--- src/rtl/dmem_arbiter_if.sv ---
// rtl/dmem_arbiter_if.sv - CPU/DMA/memory bus bundle for the data-memory arbiter
interface dmem_arbiter_if #(
   parameter int XLEN = 32
);
   // CPU requester
   logic            cpu_req;
   logic            cpu_we;
   logic [XLEN-1:0] cpu_addr;
   logic [XLEN-1:0] cpu_wdata;
   logic [3:0]      cpu_be;
   logic            cpu_gnt;
   logic            cpu_stall;
   logic            cpu_rvalid;
   logic [XLEN-1:0] cpu_rdata;

   // DMA requester
   logic            dma_req;
   logic            dma_we;
   logic [XLEN-1:0] dma_addr;
   logic [XLEN-1:0] dma_wdata;
   logic [3:0]      dma_be;
   logic            dma_gnt;
   logic            dma_rvalid;
   logic [XLEN-1:0] dma_rdata;

   // Memory side
   logic            mem_en;
   logic            mem_we;
   logic [XLEN-1:0] mem_addr;
   logic [XLEN-1:0] mem_wdata;
   logic [3:0]      mem_be;
   logic [XLEN-1:0] mem_rdata;

   // Arbiter view
   modport slave (
      input  cpu_req, cpu_we, cpu_addr, cpu_wdata, cpu_be,
      output cpu_gnt, cpu_stall, cpu_rvalid, cpu_rdata,
      input  dma_req, dma_we, dma_addr, dma_wdata, dma_be,
      output dma_gnt, dma_rvalid, dma_rdata,
      output mem_en, mem_we, mem_addr, mem_wdata, mem_be,
      input  mem_rdata
   );

   // Requester/memory environment view
   modport master (
      output cpu_req, cpu_we, cpu_addr, cpu_wdata, cpu_be,
      input  cpu_gnt, cpu_stall, cpu_rvalid, cpu_rdata,
      output dma_req, dma_we, dma_addr, dma_wdata, dma_be,
      input  dma_gnt, dma_rvalid, dma_rdata,
      input  mem_en, mem_we, mem_addr, mem_wdata, mem_be,
      output mem_rdata
   );
endinterface

--- src/rtl/dmem_arbiter.sv ---
// rtl/dmem_arbiter.sv - CPU/DMA data-memory arbiter; DMEM_ARB_RR_EN selects round-robin
module dmem_arbiter #(
   parameter int XLEN     = 32,
   parameter int MAX_WAIT = 8
) (
   input logic            clk,
   input logic            rst,
   dmem_arbiter_if.slave  bus
);
   localparam logic       PORT_CPU   = 1'b0;
   localparam logic       PORT_DMA   = 1'b1;
   localparam logic [7:0] MAX_WAIT_C = 8'(MAX_WAIT);

   logic [7:0]      wait_cnt;
   logic            last_gnt;
   logic            rd_valid;
   logic            rd_owner;

   logic            dma_wins;
   logic            cpu_gnt;
   logic            dma_gnt;
   logic            mem_we_int;
   logic [XLEN-1:0] sel_addr;
   logic [XLEN-1:0] sel_wdata;
   logic [3:0]      sel_be;
   logic            cpu_rvalid;
   logic            dma_rvalid;

   // Contention tie-break: who takes the slot when both ports request
   always_comb begin
`ifdef DMEM_ARB_RR_EN
      dma_wins = (last_gnt == PORT_CPU);
`else
      dma_wins = (wait_cnt == MAX_WAIT_C);
`endif
   end

   // Same-cycle grant; reset blocks every grant so pending requests re-arbitrate afterwards
   always_comb begin
      cpu_gnt = 1'b0;
      dma_gnt = 1'b0;
      if (!rst) begin
         cpu_gnt = bus.cpu_req && !(bus.dma_req && dma_wins);
         dma_gnt = bus.dma_req && (!bus.cpu_req || dma_wins);
      end
   end

   // Route the granted port onto the memory bus; idle bus is driven to zero
   always_comb begin
      mem_we_int = 1'b0;
      sel_addr   = '0;
      sel_wdata  = '0;
      sel_be     = 4'h0;
      if (cpu_gnt) begin
         mem_we_int = bus.cpu_we;
         sel_addr   = bus.cpu_addr;
         sel_wdata  = bus.cpu_wdata;
         sel_be     = bus.cpu_be;
      end else if (dma_gnt) begin
         mem_we_int = bus.dma_we;
         sel_addr   = bus.dma_addr;
         sel_wdata  = bus.dma_wdata;
         sel_be     = bus.dma_be;
      end
   end

   // Wait counter, last-grant record and one-deep read-owner register
   always_ff @(posedge clk) begin
      if (rst) begin
         wait_cnt <= 8'h00;
         last_gnt <= PORT_DMA;
         rd_valid <= 1'b0;
         rd_owner <= PORT_CPU;
      end else begin
`ifdef DMEM_ARB_RR_EN
         wait_cnt <= 8'h00;
`else
         if (!bus.dma_req || dma_gnt)
            wait_cnt <= 8'h00;
         else if (wait_cnt != MAX_WAIT_C)
            wait_cnt <= wait_cnt + 8'h01;
`endif
         if (cpu_gnt)
            last_gnt <= PORT_CPU;
         else if (dma_gnt)
            last_gnt <= PORT_DMA;
         rd_valid <= (cpu_gnt || dma_gnt) && !mem_we_int;
         rd_owner <= dma_gnt ? PORT_DMA : PORT_CPU;
      end
   end

   // Read response steering; a reset in the response cycle swallows it
   always_comb begin
      cpu_rvalid = rd_valid && (rd_owner == PORT_CPU) && !rst;
      dma_rvalid = rd_valid && (rd_owner == PORT_DMA) && !rst;
   end

   assign bus.cpu_gnt    = cpu_gnt;
   assign bus.dma_gnt    = dma_gnt;
   assign bus.cpu_stall  = bus.cpu_req && !cpu_gnt && !rst;
   assign bus.mem_en     = cpu_gnt || dma_gnt;
   assign bus.mem_we     = mem_we_int;
   assign bus.mem_addr   = sel_addr;
   assign bus.mem_wdata  = sel_wdata;
   assign bus.mem_be     = sel_be;
   assign bus.cpu_rvalid = cpu_rvalid;
   assign bus.dma_rvalid = dma_rvalid;
   assign bus.cpu_rdata  = cpu_rvalid ? bus.mem_rdata : '0;
   assign bus.dma_rdata  = dma_rvalid ? bus.mem_rdata : '0;
endmodule

--- src/flat_wrapper.sv ---
// flat-port wrapper written by rule: the top's interface ports become plain ports
module dmem_arbiter_flat 
#(
   parameter int XLEN     = 32,
   parameter int MAX_WAIT = 8
)
  (clk, rst, bus_cpu_req, bus_cpu_we, bus_cpu_addr, bus_cpu_wdata, bus_cpu_be, bus_cpu_gnt, bus_cpu_stall, bus_cpu_rvalid, bus_cpu_rdata, bus_dma_req, bus_dma_we, bus_dma_addr, bus_dma_wdata, bus_dma_be, bus_dma_gnt, bus_dma_rvalid, bus_dma_rdata, bus_mem_en, bus_mem_we, bus_mem_addr, bus_mem_wdata, bus_mem_be, bus_mem_rdata);
  dmem_arbiter_if #(.XLEN(XLEN)) bus_i ();
  input logic clk;
  input logic rst;
  input wire logic [$bits(bus_i.cpu_req)-1:0] bus_cpu_req;
  input wire logic [$bits(bus_i.cpu_we)-1:0] bus_cpu_we;
  input wire logic [$bits(bus_i.cpu_addr)-1:0] bus_cpu_addr;
  input wire logic [$bits(bus_i.cpu_wdata)-1:0] bus_cpu_wdata;
  input wire logic [$bits(bus_i.cpu_be)-1:0] bus_cpu_be;
  output wire logic [$bits(bus_i.cpu_gnt)-1:0] bus_cpu_gnt;
  output wire logic [$bits(bus_i.cpu_stall)-1:0] bus_cpu_stall;
  output wire logic [$bits(bus_i.cpu_rvalid)-1:0] bus_cpu_rvalid;
  output wire logic [$bits(bus_i.cpu_rdata)-1:0] bus_cpu_rdata;
  input wire logic [$bits(bus_i.dma_req)-1:0] bus_dma_req;
  input wire logic [$bits(bus_i.dma_we)-1:0] bus_dma_we;
  input wire logic [$bits(bus_i.dma_addr)-1:0] bus_dma_addr;
  input wire logic [$bits(bus_i.dma_wdata)-1:0] bus_dma_wdata;
  input wire logic [$bits(bus_i.dma_be)-1:0] bus_dma_be;
  output wire logic [$bits(bus_i.dma_gnt)-1:0] bus_dma_gnt;
  output wire logic [$bits(bus_i.dma_rvalid)-1:0] bus_dma_rvalid;
  output wire logic [$bits(bus_i.dma_rdata)-1:0] bus_dma_rdata;
  output wire logic [$bits(bus_i.mem_en)-1:0] bus_mem_en;
  output wire logic [$bits(bus_i.mem_we)-1:0] bus_mem_we;
  output wire logic [$bits(bus_i.mem_addr)-1:0] bus_mem_addr;
  output wire logic [$bits(bus_i.mem_wdata)-1:0] bus_mem_wdata;
  output wire logic [$bits(bus_i.mem_be)-1:0] bus_mem_be;
  input wire logic [$bits(bus_i.mem_rdata)-1:0] bus_mem_rdata;
  assign bus_i.cpu_req = bus_cpu_req;
  assign bus_i.cpu_we = bus_cpu_we;
  assign bus_i.cpu_addr = bus_cpu_addr;
  assign bus_i.cpu_wdata = bus_cpu_wdata;
  assign bus_i.cpu_be = bus_cpu_be;
  assign bus_cpu_gnt = bus_i.cpu_gnt;
  assign bus_cpu_stall = bus_i.cpu_stall;
  assign bus_cpu_rvalid = bus_i.cpu_rvalid;
  assign bus_cpu_rdata = bus_i.cpu_rdata;
  assign bus_i.dma_req = bus_dma_req;
  assign bus_i.dma_we = bus_dma_we;
  assign bus_i.dma_addr = bus_dma_addr;
  assign bus_i.dma_wdata = bus_dma_wdata;
  assign bus_i.dma_be = bus_dma_be;
  assign bus_dma_gnt = bus_i.dma_gnt;
  assign bus_dma_rvalid = bus_i.dma_rvalid;
  assign bus_dma_rdata = bus_i.dma_rdata;
  assign bus_mem_en = bus_i.mem_en;
  assign bus_mem_we = bus_i.mem_we;
  assign bus_mem_addr = bus_i.mem_addr;
  assign bus_mem_wdata = bus_i.mem_wdata;
  assign bus_mem_be = bus_i.mem_be;
  assign bus_i.mem_rdata = bus_mem_rdata;
  dmem_arbiter #(.XLEN(XLEN), .MAX_WAIT(MAX_WAIT)) u_core (.clk(clk), .rst(rst), .bus(bus_i));
endmodule
--- config.mk ---
export PLATFORM = ihp-sg13g2
export DESIGN_NAME = dmem_arbiter_flat
export DESIGN_NICKNAME = d
export VERILOG_FILES = /design/src/rtl/dmem_arbiter_if.sv /design/src/rtl/dmem_arbiter.sv /design/src/flat_wrapper.sv
export SDC_FILE = /design/constraint.sdc
export NUM_CORES = 1
export LEC_CHECK = 0
export BUFFER_PORTS_ARGS = -buffer_cell sg13g2_buf_2
export CAP_MARGIN = 40
export CORE_UTILIZATION = 34
export CTS_CLUSTER_DIAMETER = 200
export DETAILED_ROUTE_END_ITERATION = 12
export PLACE_DENSITY = 0.85
export SLEW_MARGIN = 20
export SYNTH_ARGS = -nofsm -noshare
export SYNTH_HDL_FRONTEND = slang
export SYNTH_SLANG_ARGS = --single-unit
export TNS_END_PERCENT = 20
--- constraint.sdc ---
create_clock -name clk -period 1.3 [get_ports clk]
set_clock_uncertainty 0.2 [all_clocks]
set_input_delay 0.065 -clock clk [delete_from_list [all_inputs] [get_ports clk]]
set_output_delay 0.065 -clock clk [all_outputs]
set_load 0.005 [all_outputs]
Word level (Yosys, flattened, before mapping)
Index checks and enable logic that the tools add are counted.
Cells by class
  $lt $le $gt $ge: 0
  equal/unequal tests: 2
  multiplexer cells: 13
  add/sub/neg operators: 1
  div/mod/pow operators: 0
  shifts and indexed selects: 0
  reduce and logical (&&, ||, !) cells: 20
  multipliers: 0
  bitwise gates (word level): 1
Operator list (count)
  $mux 32: 6
  $logic_and 1x1->1: 10
  $add 8x1->8 const B: 1
  $eq 8x4->1 const B: 1
  $mux 4: 2
  $ne 8x4->1 const B: 1
  $logic_not 1->1: 6
  $mux 1: 5
  $logic_or 1x1->1: 3
  $reduce_or 2->1: 1
  $not 1->1: 1
Storage, ports and cells
  bits in writable memories: 0
  word-level logic and storage cells: 40
  output and inout bits: 139
  flip-flop bits (word level): 10
  memories: 0
  bits in read-only memories: 0
  bits in latches: 0

Logic depth before layout (Yosys ltp)
Gate-level depths: netlist of the first run.
  word-level depth: 8
  gate-level depth with buffers: 6
  gate-level depth less buffers: 5

Worst setup path after synthesis of the first run
OpenSTA, ideal clock, no wires.
  path kind: flip-flop to flip-flop
  start point: register u_core.wait_cnt[0]
  end point: register u_core.rd_valid
  path buffers: 2
  data required time: 962 ps
  setup slack: 75 ps
  period minus slack after synthesis: 1225 ps
  library setup time: 138 ps
  cell stages (with the launch flop): 7
  data arrival time: 888 ps
  path through: dfrbpq_1 nor4_2 nand4_1 buf_2 buf_4 and2_1 a221oi_1
On the way
  longest elaborated chain between the ends: 8
  elaborated cells between the ends (all ways): 13
Ends and longest elaborated chain
  start, declared: line dmem_arbiter.sv:14  | logic [7:0] wait_cnt;
  start signal, assigned: line dmem_arbiter.sv:81  | wait_cnt <= wait_cnt + 8'h01;
  $eq 8x4->1 (*): line dmem_arbiter.sv:34  | dma_wins = (wait_cnt == MAX_WAIT_C);
  $logic_and 1x1->1 (*): line dmem_arbiter.sv:43  | cpu_gnt = bus.cpu_req && !(bus.dma_req && dma_wins);
  $logic_not 1->1 (*): line dmem_arbiter.sv:43
  $logic_and 1x1->1 (*): line dmem_arbiter.sv:43
  $mux 1 (*): line dmem_arbiter.sv:42  | if (!rst) begin
  named net bus_cpu_gnt: line flat_wrapper.sv:16  | output wire logic [$bits(bus_i.cpu_gnt)-1:0] bus_cpu_gnt;
  $mux 1: line dmem_arbiter.sv:54  | if (cpu_gnt) begin
  $logic_not 1->1: line dmem_arbiter.sv:87  | rd_valid <= (cpu_gnt || dma_gnt) && !mem_we_int;
  $logic_and 1x1->1 (*): line dmem_arbiter.sv:87
  end signal, assigned: line dmem_arbiter.sv:87
  end, declared: line dmem_arbiter.sv:16  | logic rd_valid;
The timed path passes the listed nets; every way through them passes the cells marked *.
A chain may end at the register's enable or synchronous reset.

Worst setup path after layout of the first run
  start point: register u_core.wait_cnt[1]
  end point: output bus_mem_wdata[13]
On the way
  longest elaborated chain between the ends: 6
  elaborated cells between the ends (all ways): 10
Ends and longest elaborated chain
  $eq 8x4->1 (*): line dmem_arbiter.sv:34
  $logic_or 1x1->1 / $logic_and 1x1->1 (equally long branches): line dmem_arbiter.sv:44, dmem_arbiter.sv:43
  $logic_and 1x1->1 / $logic_not 1->1 (equally long branches): line dmem_arbiter.sv:44, dmem_arbiter.sv:43
  $mux 1 / $logic_and 1x1->1 (equally long branches): line dmem_arbiter.sv:42, dmem_arbiter.sv:43
  $mux 32 / $mux 1 (equally long branches): line dmem_arbiter.sv:59, dmem_arbiter.sv:42
  $mux 32 (*): line dmem_arbiter.sv:54
  end, declared: line flat_wrapper.sv:31  | output wire logic [$bits(bus_i.mem_wdata)-1:0] bus_mem_wdata;
Every way passes the cells marked *; elsewhere a longest branch is shown, timed or not.

==> results.py, run 1 <==
metrics = {
    "die": {
        "initial_core_util": 0.3476,
        "fp.dieArea_um2": 18270,
        "boundaryPins": 313,
        "die_w_um": 135.2,
        "rows": 26,
        "coreArea_um2": 9812,
        "well_tap_count": 0,
        "die_y_um": 135.2,
    },
    "timing": {
        "holdWs_ps": -0.3972,
        "fin_ws_ps": -198.8,
        "drv_slew": 0,
        "final.setup.tns_ps": -11360,
        "hold_viol": 1,
        "slew_headroom": 0.9153,
        "fin_crit_sh": 1.153,
        "max_slew.worst_pin.slew_ps": 212.3,
        "finalSetupViolCount": 72,
        "rsz0062_at_grt": "yes",
        "drv_fanout": 0,
        "min_period_ps": 1499,
        "fmax_ghz": 0.6672,
    },
    "cells_and_area": {
        "area_delta_synth_final_pct": 108.6,
        "insertedDiodeCount": 0,
        "drive_above_1_share": 0.4993,
        "fin_util": 0.7250,
        "nNetsFinal": 897,
        "final_cell_area_um2": 7114,
    },
    "synth": {
        "synth_area_leader_cell": "nand3_1",
        "synth_flop_cell": "dfrbpq_1",
        "synth.area.mux_share": 0,
        "ys_top_cells_by_area": "nand3_1 19%, o21ai_1 18%, and2_1 17%, dfrbpq_1 14%, inv_1 12%",
        "synth_comb_area_leader": "simple AND/OR/NAND/NOR gates",
        "synth-simple-area-share": 0.4245,
        "syn_area_per_cell_um2": 9.555,
        "synth_cell_types": 21,
        "synth_compound_area_frac": 0.1952,
        "ys_top_cells_by_count": "77 x inv_1, 72 x nand3_1, 69 x o21ai_1",
        "ys_seq_elements": 10,
        "synthXorXnorAreaFrac": 0.02979,
        "yosysMostFrequentCell": "inv_1",
        "syn_inst": 357,
        "ys.warnings.count": 1,
        "netlist_area_um2": 3411,
        "ys_seq_area_frac": 0.1436,
        "synth_top_area_frac": 0.1915,
    },
    "placed_design": {
        "place_hpwl_um": 16300,
        "dpl-instance-area_um2": 6633,
        "port_buffers": 312,
        "gp_congestion": 0.6617,
    },
    "critical_path": {
        "cp_max_fo": 7,
        "cp_data_arrival_time_ps": 1230,
        "reg2regPathDepth": 7,
        "required_ps": 1030,
        "crit_end": "bus_mem_wdata[13]",
        "crit_path_start_kind": "register",
        "critical_path_class": "register to primary output",
        "cp-end-kind": "primary output",
        "reg2reg_to": "u_core.rd_valid$_SDFF_PP0_",
        "timing.rr.start": "u_core.wait_cnt[1]$_SDFFE_PP0P_",
        "startpoint": "u_core.wait_cnt[1]$_SDFFE_PP0P_",
        "r2r_setup_slack_ps": -60,
    },
    "clocking": {
        "clkTransAtPathRegs_ps": 40,
        "clk_latency_ps": 170,
        "cts.path.max_buffers": 2,
        "root_buffer": "buf_4",
        "cts.sinks": 10,
        "cts_tree": "built",
        "cts_max_level": 1,
        "cts_made_buffers": 3,
    },
    "power": {
        "p_clk_frac": 0.133,
        "p_switching_uw": 301.1,
        "switching_share": 0.2704,
        "vdd_drop_max_mv": 2.227,
        "powerDensity_nw_per_um2": 156.5,
        "power_uw": 1113,
        "intPower_uw": 812.2,
        "p_comb_frac": 0.488,
        "seq_power_share": 0.379,
        "leakagePower_uw": 0.2256,
    },
    "global_routing": {
        "grt_pass1_wl_um": 25450,
        "grtUsageTotal": 0.1260,
        "grt_overflow": 0,
        "antenna_found_initial": 0,
        "grt_pass1_vias": 3458,
        "grt_max_degree": 9,
    },
    "drt": {
        "postRouteAntennaNets": 0,
        "drc": 0,
        "first_pass_iters": 4,
        "avgViaCountPerCell": 4.936,
        "wire_per_inst_um": 25.46,
        "wl_um": 18360,
        "vias": 3559,
        "initialDrtViolationCount": 277,
    },
    "run_status": {
        "violations": "hold timing, setup timing",
        "status": "finished with violations",
    },
    "hold_path": {
        "hp-class": "input pin to register",
    },
    "run": {
        "cap_violations": 0,
    },
}
[metal layers]
metal / routed length [um] / GRT usage
Metal5: 0 / 0
Metal4: 576 / 0
Metal3: 9068 / 0.2128
Metal2: 8715 / 0.3002
[power groups by stage]
stage | clock network, uW | registers [uW] | logic, uW
global placement | 0 | 427 | 498
floorplan | 0 | 427 | 160
global route | 160 | 422 | 589
CTS | 150 | 422 | 536
detailed placement | 0 | 427 | 513
finish | 148 | 422 | 543
[worst min-delay path by stage]
stage | slack, ps | from | end | depth (start not counted)
floorplan | -50 | bus_cpu_we | u_core.rd_valid$_SDFF_PP0_ | 1
finish | -0.4 | bus_dma_req | u_core.rd_valid$_SDFF_PP0_ | 4
detailed placement | 30 | bus_cpu_we | u_core.rd_valid$_SDFF_PP0_ | 2
global route | 10 | bus_dma_req | u_core.rd_valid$_SDFF_PP0_ | 4
global placement | 30 | bus_dma_we | u_core.rd_valid$_SDFF_PP0_ | 2
CTS | 7 | bus_dma_req | u_core.rd_valid$_SDFF_PP0_ | 4
[cell usage in the layout (no fill, tap or decap), types with 2 or more instances in the layout]
cell type      netlist  final
a21o_1               2      2
o21ai_1             69     69
nor3_2               0      2
buf_16               0      5
buf_2                2    322
and2_1              65     65
xor2_1               5      5
nand2_1              3      3
inv_1               77     76
dlygate4sd3_1        0      3
xnor2_1              2      2
nand3_1             72     72
tiehi                1     10
buf_4                8     14
nor2_1              11     11
dfrbpq_1            10      9
buf_8                0     12
buf_1               20     29
nand4_1              2      2
[critical path, stage by stage (launching register included)]
cell and delay [ps]:
dfrbpq_2 190, nor4_2 160, buf_1 100, nand4_1 130, buf_4 140, buf_8 90
buf_16 70, nand3_1 40, o21ai_1 50, buf_2 90
[through the flow]
stage	setup WS (ps)	instances
after floorplan	74.66	366
after global placement	-15.28	708
after detailed placement	-58.79	708
after CTS	-205.5	720
after global routing	-287.3	721
final	-198.8	721
[cell families (layout without fill, tap and decap cells)]
kind of cell           after synthesis  in the layout
other                                1             10
AND/OR/NAND/NOR                    160            160
XOR/XNOR                             7              7
buffers and inverters              107            462
flip-flops                          10             10
AO/OA/AOI/OAI                       72             72
[sequential cells by signal, summed over array words and instances (netlist names)]
register and cells:
u_core.wait_cnt 8, u_core.rd_owner 1, u_core.rd_valid 1
[final cells by class]
type	count	area, um^2
clock buffer	3	43.55
timing repair buffer	382	3850
multi-input combinational	239	2235
inverter	77	420.9
fill	536	2698
sequential	10	491.7
tie	10	72.58
[timing repair]
action | 4_1_cts | 5_1_grt
gates resized for setup | 28 | 16
hold endpoints to repair | 1 | 0
endpoints found under the setup margin | 97 | 97
pin swaps | 35 | 10
hold buffers | 3 | 0
setup buffers | 7 | 1
(Power assumes the default switching activity.)
==> inputs of run 2 (changes only) <==
- HOLD_SLACK_MARGIN: default -> 0.02
- PLACE_DENSITY: 0.85 -> 0.84
==> results.py, run 2 (synthesis gave the netlist of run 1 again) <==
metrics = {
    "run_status": {
        "status": "finished with violations",
        "violations": "setup timing",
    },
    "placed_design": {
        "place_hpwl_um": 16650,
        "placedCellCount": 711,
        "port_buffers": 312,
        "dpl-instance-area_um2": 6575,
        "gp_congestion": 0.6378,
    },
    "power": {
        "vdd_drop_max_mv": 1.759,
        "p_clk_frac": 0.135,
        "leakagePower_uw": 0.2418,
        "powerDensity_nw_per_um2": 161.3,
        "switching_share": 0.2742,
        "p_switching_uw": 307.4,
        "intPower_uw": 813.6,
        "seq_power_share": 0.377,
        "p_comb_frac": 0.488,
    },
    "critical_path": {
        "startpoint": "u_core.wait_cnt[1]$_SDFFE_PP0P_",
        "cp-end-kind": "primary output",
        "r2r_setup_slack_ps": -70,
        "cp_max_fo": 8,
        "timing.rr.start": "u_core.wait_cnt[1]$_SDFFE_PP0P_",
        "cp_data_arrival_time_ps": 1300,
        "required_ps": 1030,
        "critical_path_class": "register to primary output",
        "crit_path_start_kind": "register",
    },
    "die": {
        "initial_core_util": 0.3476,
        "boundaryPins": 313,
        "die_y_um": 135.2,
        "die_w_um": 135.2,
        "well_tap_count": 0,
        "rows": 26,
        "coreArea_um2": 9812,
        "fp.dieArea_um2": 18270,
    },
    "timing": {
        "min_period_ps": 1564,
        "hold_viol": 0,
        "fin_ws_ps": -264.4,
        "fin_crit_sh": 1.203,
        "fmax_ghz": 0.6392,
        "slew_headroom": 0.9143,
        "rsz0062_at_grt": "yes",
        "max_slew.worst_pin.slew_ps": 214.8,
        "drv_slew": 0,
        "final.setup.tns_ps": -14210,
        "drv_fanout": 0,
        "finalSetupViolCount": 72,
    },
    "cells_and_area": {
        "final_cell_area_um2": 6953,
        "seqCellArea_um2": 491.7,
        "largest_reg_flops": 8,
        "layout_common_cells": "325 x buf_2, 76 x inv_1, 72 x nand3_1, 69 x o21ai_1, 65 x and2_1",
        "fin_cells": 722,
        "insertedDiodeCount": 0,
        "layout_commonest_cell": "buf_2",
        "fill_cells": 503,
        "drive_above_1_share": 0.4917,
        "top_regs": "u_core.wait_cnt x8, u_core.rd_owner x1, u_core.rd_valid x1",
        "area_delta_synth_final_pct": 103.8,
        "top_register": "u_core.wait_cnt",
        "nNetsFinal": 898,
        "multi_input_area_um2": 2230,
    },
    "clocking": {
        "clkTransAtPathRegs_ps": 40,
        "clk_latency_ps": 170,
        "cts.sinks": 10,
        "root_buffer": "buf_4",
        "cts_max_level": 1,
        "cts.path.max_buffers": 2,
        "cts_tree": "built",
        "cts_made_buffers": 3,
    },
    "hold_path": {
        "hp-class": "input pin to register",
        "hp-start": "bus_cpu_req",
    },
    "drt": {
        "dr_wl_metal4_um": 935,
        "vias": 3669,
        "wl_metal2_um": 8561,
        "wire_per_inst_um": 26.14,
        "avgViaCountPerCell": 5.082,
        "postRouteAntennaNets": 0,
        "initialDrtViolationCount": 253,
        "wl_metal3_um": 9377,
        "first_pass_iters": 5,
        "wl_um": 18870,
        "top_layer": "Metal4",
        "drc": 0,
    },
    "global_routing": {
        "grt_pass1_vias": 3372,
        "grt_pass1_wl_um": 25010,
        "grt_overflow": 0,
        "grtUsageTotal": 0.1251,
        "antenna_found_initial": 0,
        "grt_max_degree": 9,
    },
    "run": {
        "cap_violations": 0,
    },
}
run 2: cell count changes in the layout (fill, tap and decap cells not counted), sizes merged:
cell,previous run,this run
dlygate4sd3,3,5
buf,382,381
run 2: cell type report:
| cell class | count | share of cell area |
|---|---|---|
| Clock buffer | 3 | 0.006263 |
| Inverter | 77 | 0.06106 |
| Multi-Input combinational cell | 239 | 0.3207 |
| Sequential cell | 10 | 0.07072 |
| Tie cell | 10 | 0.01044 |
| Timing Repair Buffer | 383 | 0.5308 |
run 2: final timing paths:
check | end | cells after the start
setup / recovery | bus_mem_wdata[4] | 8
hold / removal | u_core.wait_cnt[0]$_SDFFE_PP0P_ | 4
setup reg to reg | u_core.rd_valid$_SDFF_PP0_ | 7
hold reg to reg | u_core.wait_cnt[3]$_SDFFE_PP0P_ | 3
run 2: what timing repair did:
item	in CTS	in global routing
setup buffers	0	3
hold endpoints to repair	1	0
pin swaps	16	23
setup endpoints to repair	103	112
resized for setup	12	28
hold buffers	5	0
run 2: layer usage:
metal	global-route usage	up-vias
Metal1	-	1862
Metal2	0.2881	1669
Metal3	0.2122	138
Metal4	0.009051	0
Metal5	0	-
run 2: worst max-delay path, stage by stage, from the launching register on:
cell,delay [ps]
dfrbpq_2,190
nor4_2,160
nand3_1,130
a21o_2,210
buf_4,100
buf_8,80
buf_1,80
o21ai_1,90
buf_2,100
run 2: power by group through the flow:
stage / Combinational, uW / Sequential [uW] / Clock [uW]
finish: 547 / 422 / 152
global route: 590 / 422 / 175
CTS: 525 / 422 / 159
detailed placement: 511 / 427 / 0
global placement: 498 / 427 / 0
floorplan: 160 / 427 / 0
run 2: stage by stage:
| stage | setup WS (ps) | power, uW | utilization | hold slack (ps) |
|---|---|---|---|---|
| 2_1_floorplan | 74.66 | 586.8 | - | -54.22 |
| 3_3_place_gp | -11.66 | 925.2 | 0.6701 | 23.36 |
| 3_5_place_dp | -60.02 | 938.4 | 0.6701 | 25.92 |
| 4_1_cts | -206.5 | 1106 | 0.6884 | 77.40 |
| 5_1_grt | -356.2 | 1187 | 0.7086 | 110.2 |
| 6_report | -264.4 | 1121 | 0.7086 | 82.38 |
==> inputs of run 3 (changes only) <==
- CORE_UTILIZATION: 34 -> 30
- PLACE_DENSITY: 0.84 -> 0.78
- clock period: 1.3 -> 1.35 ns (I/O delays scaled with it)
==> results.py, run 3 (synthesis gave the netlist of run 1 again) <==
metrics = {
    "run_status": {
        "status": "finished with violations",
        "violations": "setup timing",
    },
    "die": {
        "die_w_um": 141.6,
        "die_y_um": 141.6,
        "boundaryPins": 313,
        "fp.dieArea_um2": 20060,
        "coreArea_um2": 10830,
        "well_tap_count": 0,
        "initial_core_util": 0.3151,
        "rows": 27,
    },
    "drt": {
        "initialDrtViolationCount": 268,
        "wl_metal3_um": 9253,
        "first_pass_iters": 4,
        "vias": 3567,
        "avgViaCountPerCell": 4.934,
        "dr_wl_metal4_um": 777,
        "postRouteAntennaNets": 0,
        "wire_per_inst_um": 26.41,
        "drc": 0,
        "wl_um": 19100,
        "wl_metal2_um": 9066,
    },
    "cells_and_area": {
        "nNetsFinal": 899,
        "fill_cells": 644,
        "insertedDiodeCount": 0,
        "top_regs": "u_core.wait_cnt x8, u_core.rd_owner x1, u_core.rd_valid x1",
        "drive_above_1_share": 0.4813,
        "layout_commonest_cell": "buf_2",
        "final_cell_area_um2": 6882,
        "largest_reg_flops": 8,
        "top_register": "u_core.wait_cnt",
        "area_delta_synth_final_pct": 101.8,
        "layout_common_cells": "324 x buf_2, 76 x inv_1, 72 x nand3_1, 69 x o21ai_1, 65 x and2_1",
    },
    "timing": {
        "finalSetupViolCount": 70,
        "slew_headroom": 0.9104,
        "drv_slew": 0,
        "hold_viol": 0,
        "rsz0062_at_grt": "yes",
        "max_slew.worst_pin.slew_ps": 224.7,
        "fin_ws_ps": -204.2,
        "fmax_ghz": 0.6434,
        "min_period_ps": 1554,
        "fin_crit_sh": 1.151,
        "drv_fanout": 0,
    },
    "critical_path": {
        "reg2reg_to": "u_core.rd_valid$_SDFF_PP0_",
        "crit_path_top_delay_cell": "a21o_2",
        "crit_end": "bus_mem_wdata[20]",
        "cp_data_arrival_time_ps": 1290,
        "cp_cell_sequence": "nor4_2 -> nand3_1 -> a21o_2 -> buf_8 -> buf_1 -> o21ai_1 -> buf_2",
        "startpoint": "u_core.wait_cnt[6]$_SDFFE_PP0P_",
        "cp-end-kind": "primary output",
        "reg2regPathDepth": 7,
        "critical_path_class": "register to primary output",
        "crit_path_start_kind": "register",
        "cp_max_fo": 6,
        "timing.rr.start": "u_core.wait_cnt[6]$_SDFFE_PP0P_",
        "required_ps": 1080,
        "r2r_setup_slack_ps": 50,
        "cp_slowest_stage_delay_ps": 220,
    },
    "clocking": {
        "clkTransAtPathRegs_ps": 40,
        "cts_max_level": 1,
        "cts_tree": "built",
        "cts.path.max_buffers": 2,
        "root_buffer": "buf_4",
        "clk_latency_ps": 160,
        "cts_made_buffers": 3,
        "cts.sinks": 10,
    },
    "global_routing": {
        "antenna_found_initial": 0,
        "grt_pass1_wl_um": 25700,
        "grtUsageTotal": 0.1169,
        "grt_overflow": 0,
        "grt_max_degree": 9,
        "grt_pass1_vias": 3360,
    },
    "hold_path": {
        "hp-class": "input pin to register",
        "hold_depth": 4,
    },
    "placed_design": {
        "place_hpwl_um": 17070,
        "pre_cts_ws_ps": -28.25,
        "dpl-instance-area_um2": 6588,
        "port_buffers": 312,
        "gp_congestion": 0.6692,
    },
    "power": {
        "vdd_drop_max_mv": 2.448,
        "powerDensity_nw_per_um2": 156.3,
        "p_clk_frac": 0.132,
        "p_switching_uw": 291.4,
        "power_uw": 1076,
        "seq_power_share": 0.378,
        "leakagePower_uw": 0.2948,
        "switching_share": 0.2709,
        "p_comb_frac": 0.490,
        "intPower_uw": 784.1,
    },
    "run": {
        "cap_violations": 0,
    },
}
run 3: metal layers:
metal | vias to the layer above | share of wire | GRT usage
Metal1 | 1858 | - | -
Metal3 | 130 | 0.48 | 0.1916
Metal4 | 0 | 0.041 | 0.004184
Metal2 | 1579 | 0.47 | 0.2822
Metal5 | - | 0 | 0
run 3: worst min path at each step:
stage                start                         endpoint
3_3_place_gp    bus_dma_we       u_core.rd_valid$_SDFF_PP0_
2_1_floorplan   bus_cpu_we       u_core.rd_valid$_SDFF_PP0_
4_1_cts        bus_cpu_req  u_core.wait_cnt[0]$_SDFFE_PP0P_
6_report       bus_cpu_req  u_core.wait_cnt[0]$_SDFFE_PP0P_
3_5_place_dp    bus_dma_we       u_core.rd_valid$_SDFF_PP0_
5_1_grt        bus_cpu_req  u_core.wait_cnt[4]$_SDFFE_PP0P_
run 3: timing repair:
item,in CTS,in global routing
pin swaps,4,2
setup buffers,3,4
hold buffers,4,0
resized for setup,18,10
endpoints found under the hold margin,1,0
endpoints found under the setup margin,76,97
run 3: through the flow:
| step | utilization | setup TNS, ps | hold slack (ps) | instances |
|---|---|---|---|---|
| 5_1_grt | 0.6357 | -17770 | 110.5 | 723 |
| 2_1_floorplan | - | 0 | -51.72 | 366 |
| 4_1_cts | 0.6281 | -7842 | 88.17 | 719 |
| 6_report | 0.6357 | -10030 | 96.24 | 723 |
| 3_3_place_gp | 0.6085 | 0 | 33.51 | 709 |
| 3_5_place_dp | 0.6085 | -267.5 | 34.74 | 709 |
run 3: critical path: cells and delay by family (launching register included):
kind	cells	cell delay [ps]
simple gates	2	280
flops	1	190
compound gates	2	350
buf+inv	3	300
run 3: area by class of cell:
| class | instances | area [um^2] | share of cell area |
|---|---|---|---|
| tie cells | 10 | 72.58 | 0.01055 |
| clock buffers | 3 | 43.55 | 0.006327 |
| repair buffers | 384 | 3634 | 0.5281 |
| inverters | 77 | 420.9 | 0.06117 |
| flip-flops and latches | 10 | 493.5 | 0.07171 |
| multi-input cells | 239 | 2217 | 0.3222 |
run 3: power by group through the flow:
| stage | clock network (uW) | logic (uW) | registers (uW) |
|---|---|---|---|
| after floorplan | 0 | 154 | 411 |
| after global placement | 0 | 485 | 411 |
| final | 142 | 527 | 407 |
| after global routing | 160 | 571 | 406 |
| after detailed placement | 0 | 499 | 411 |
| after CTS | 147 | 514 | 407 |
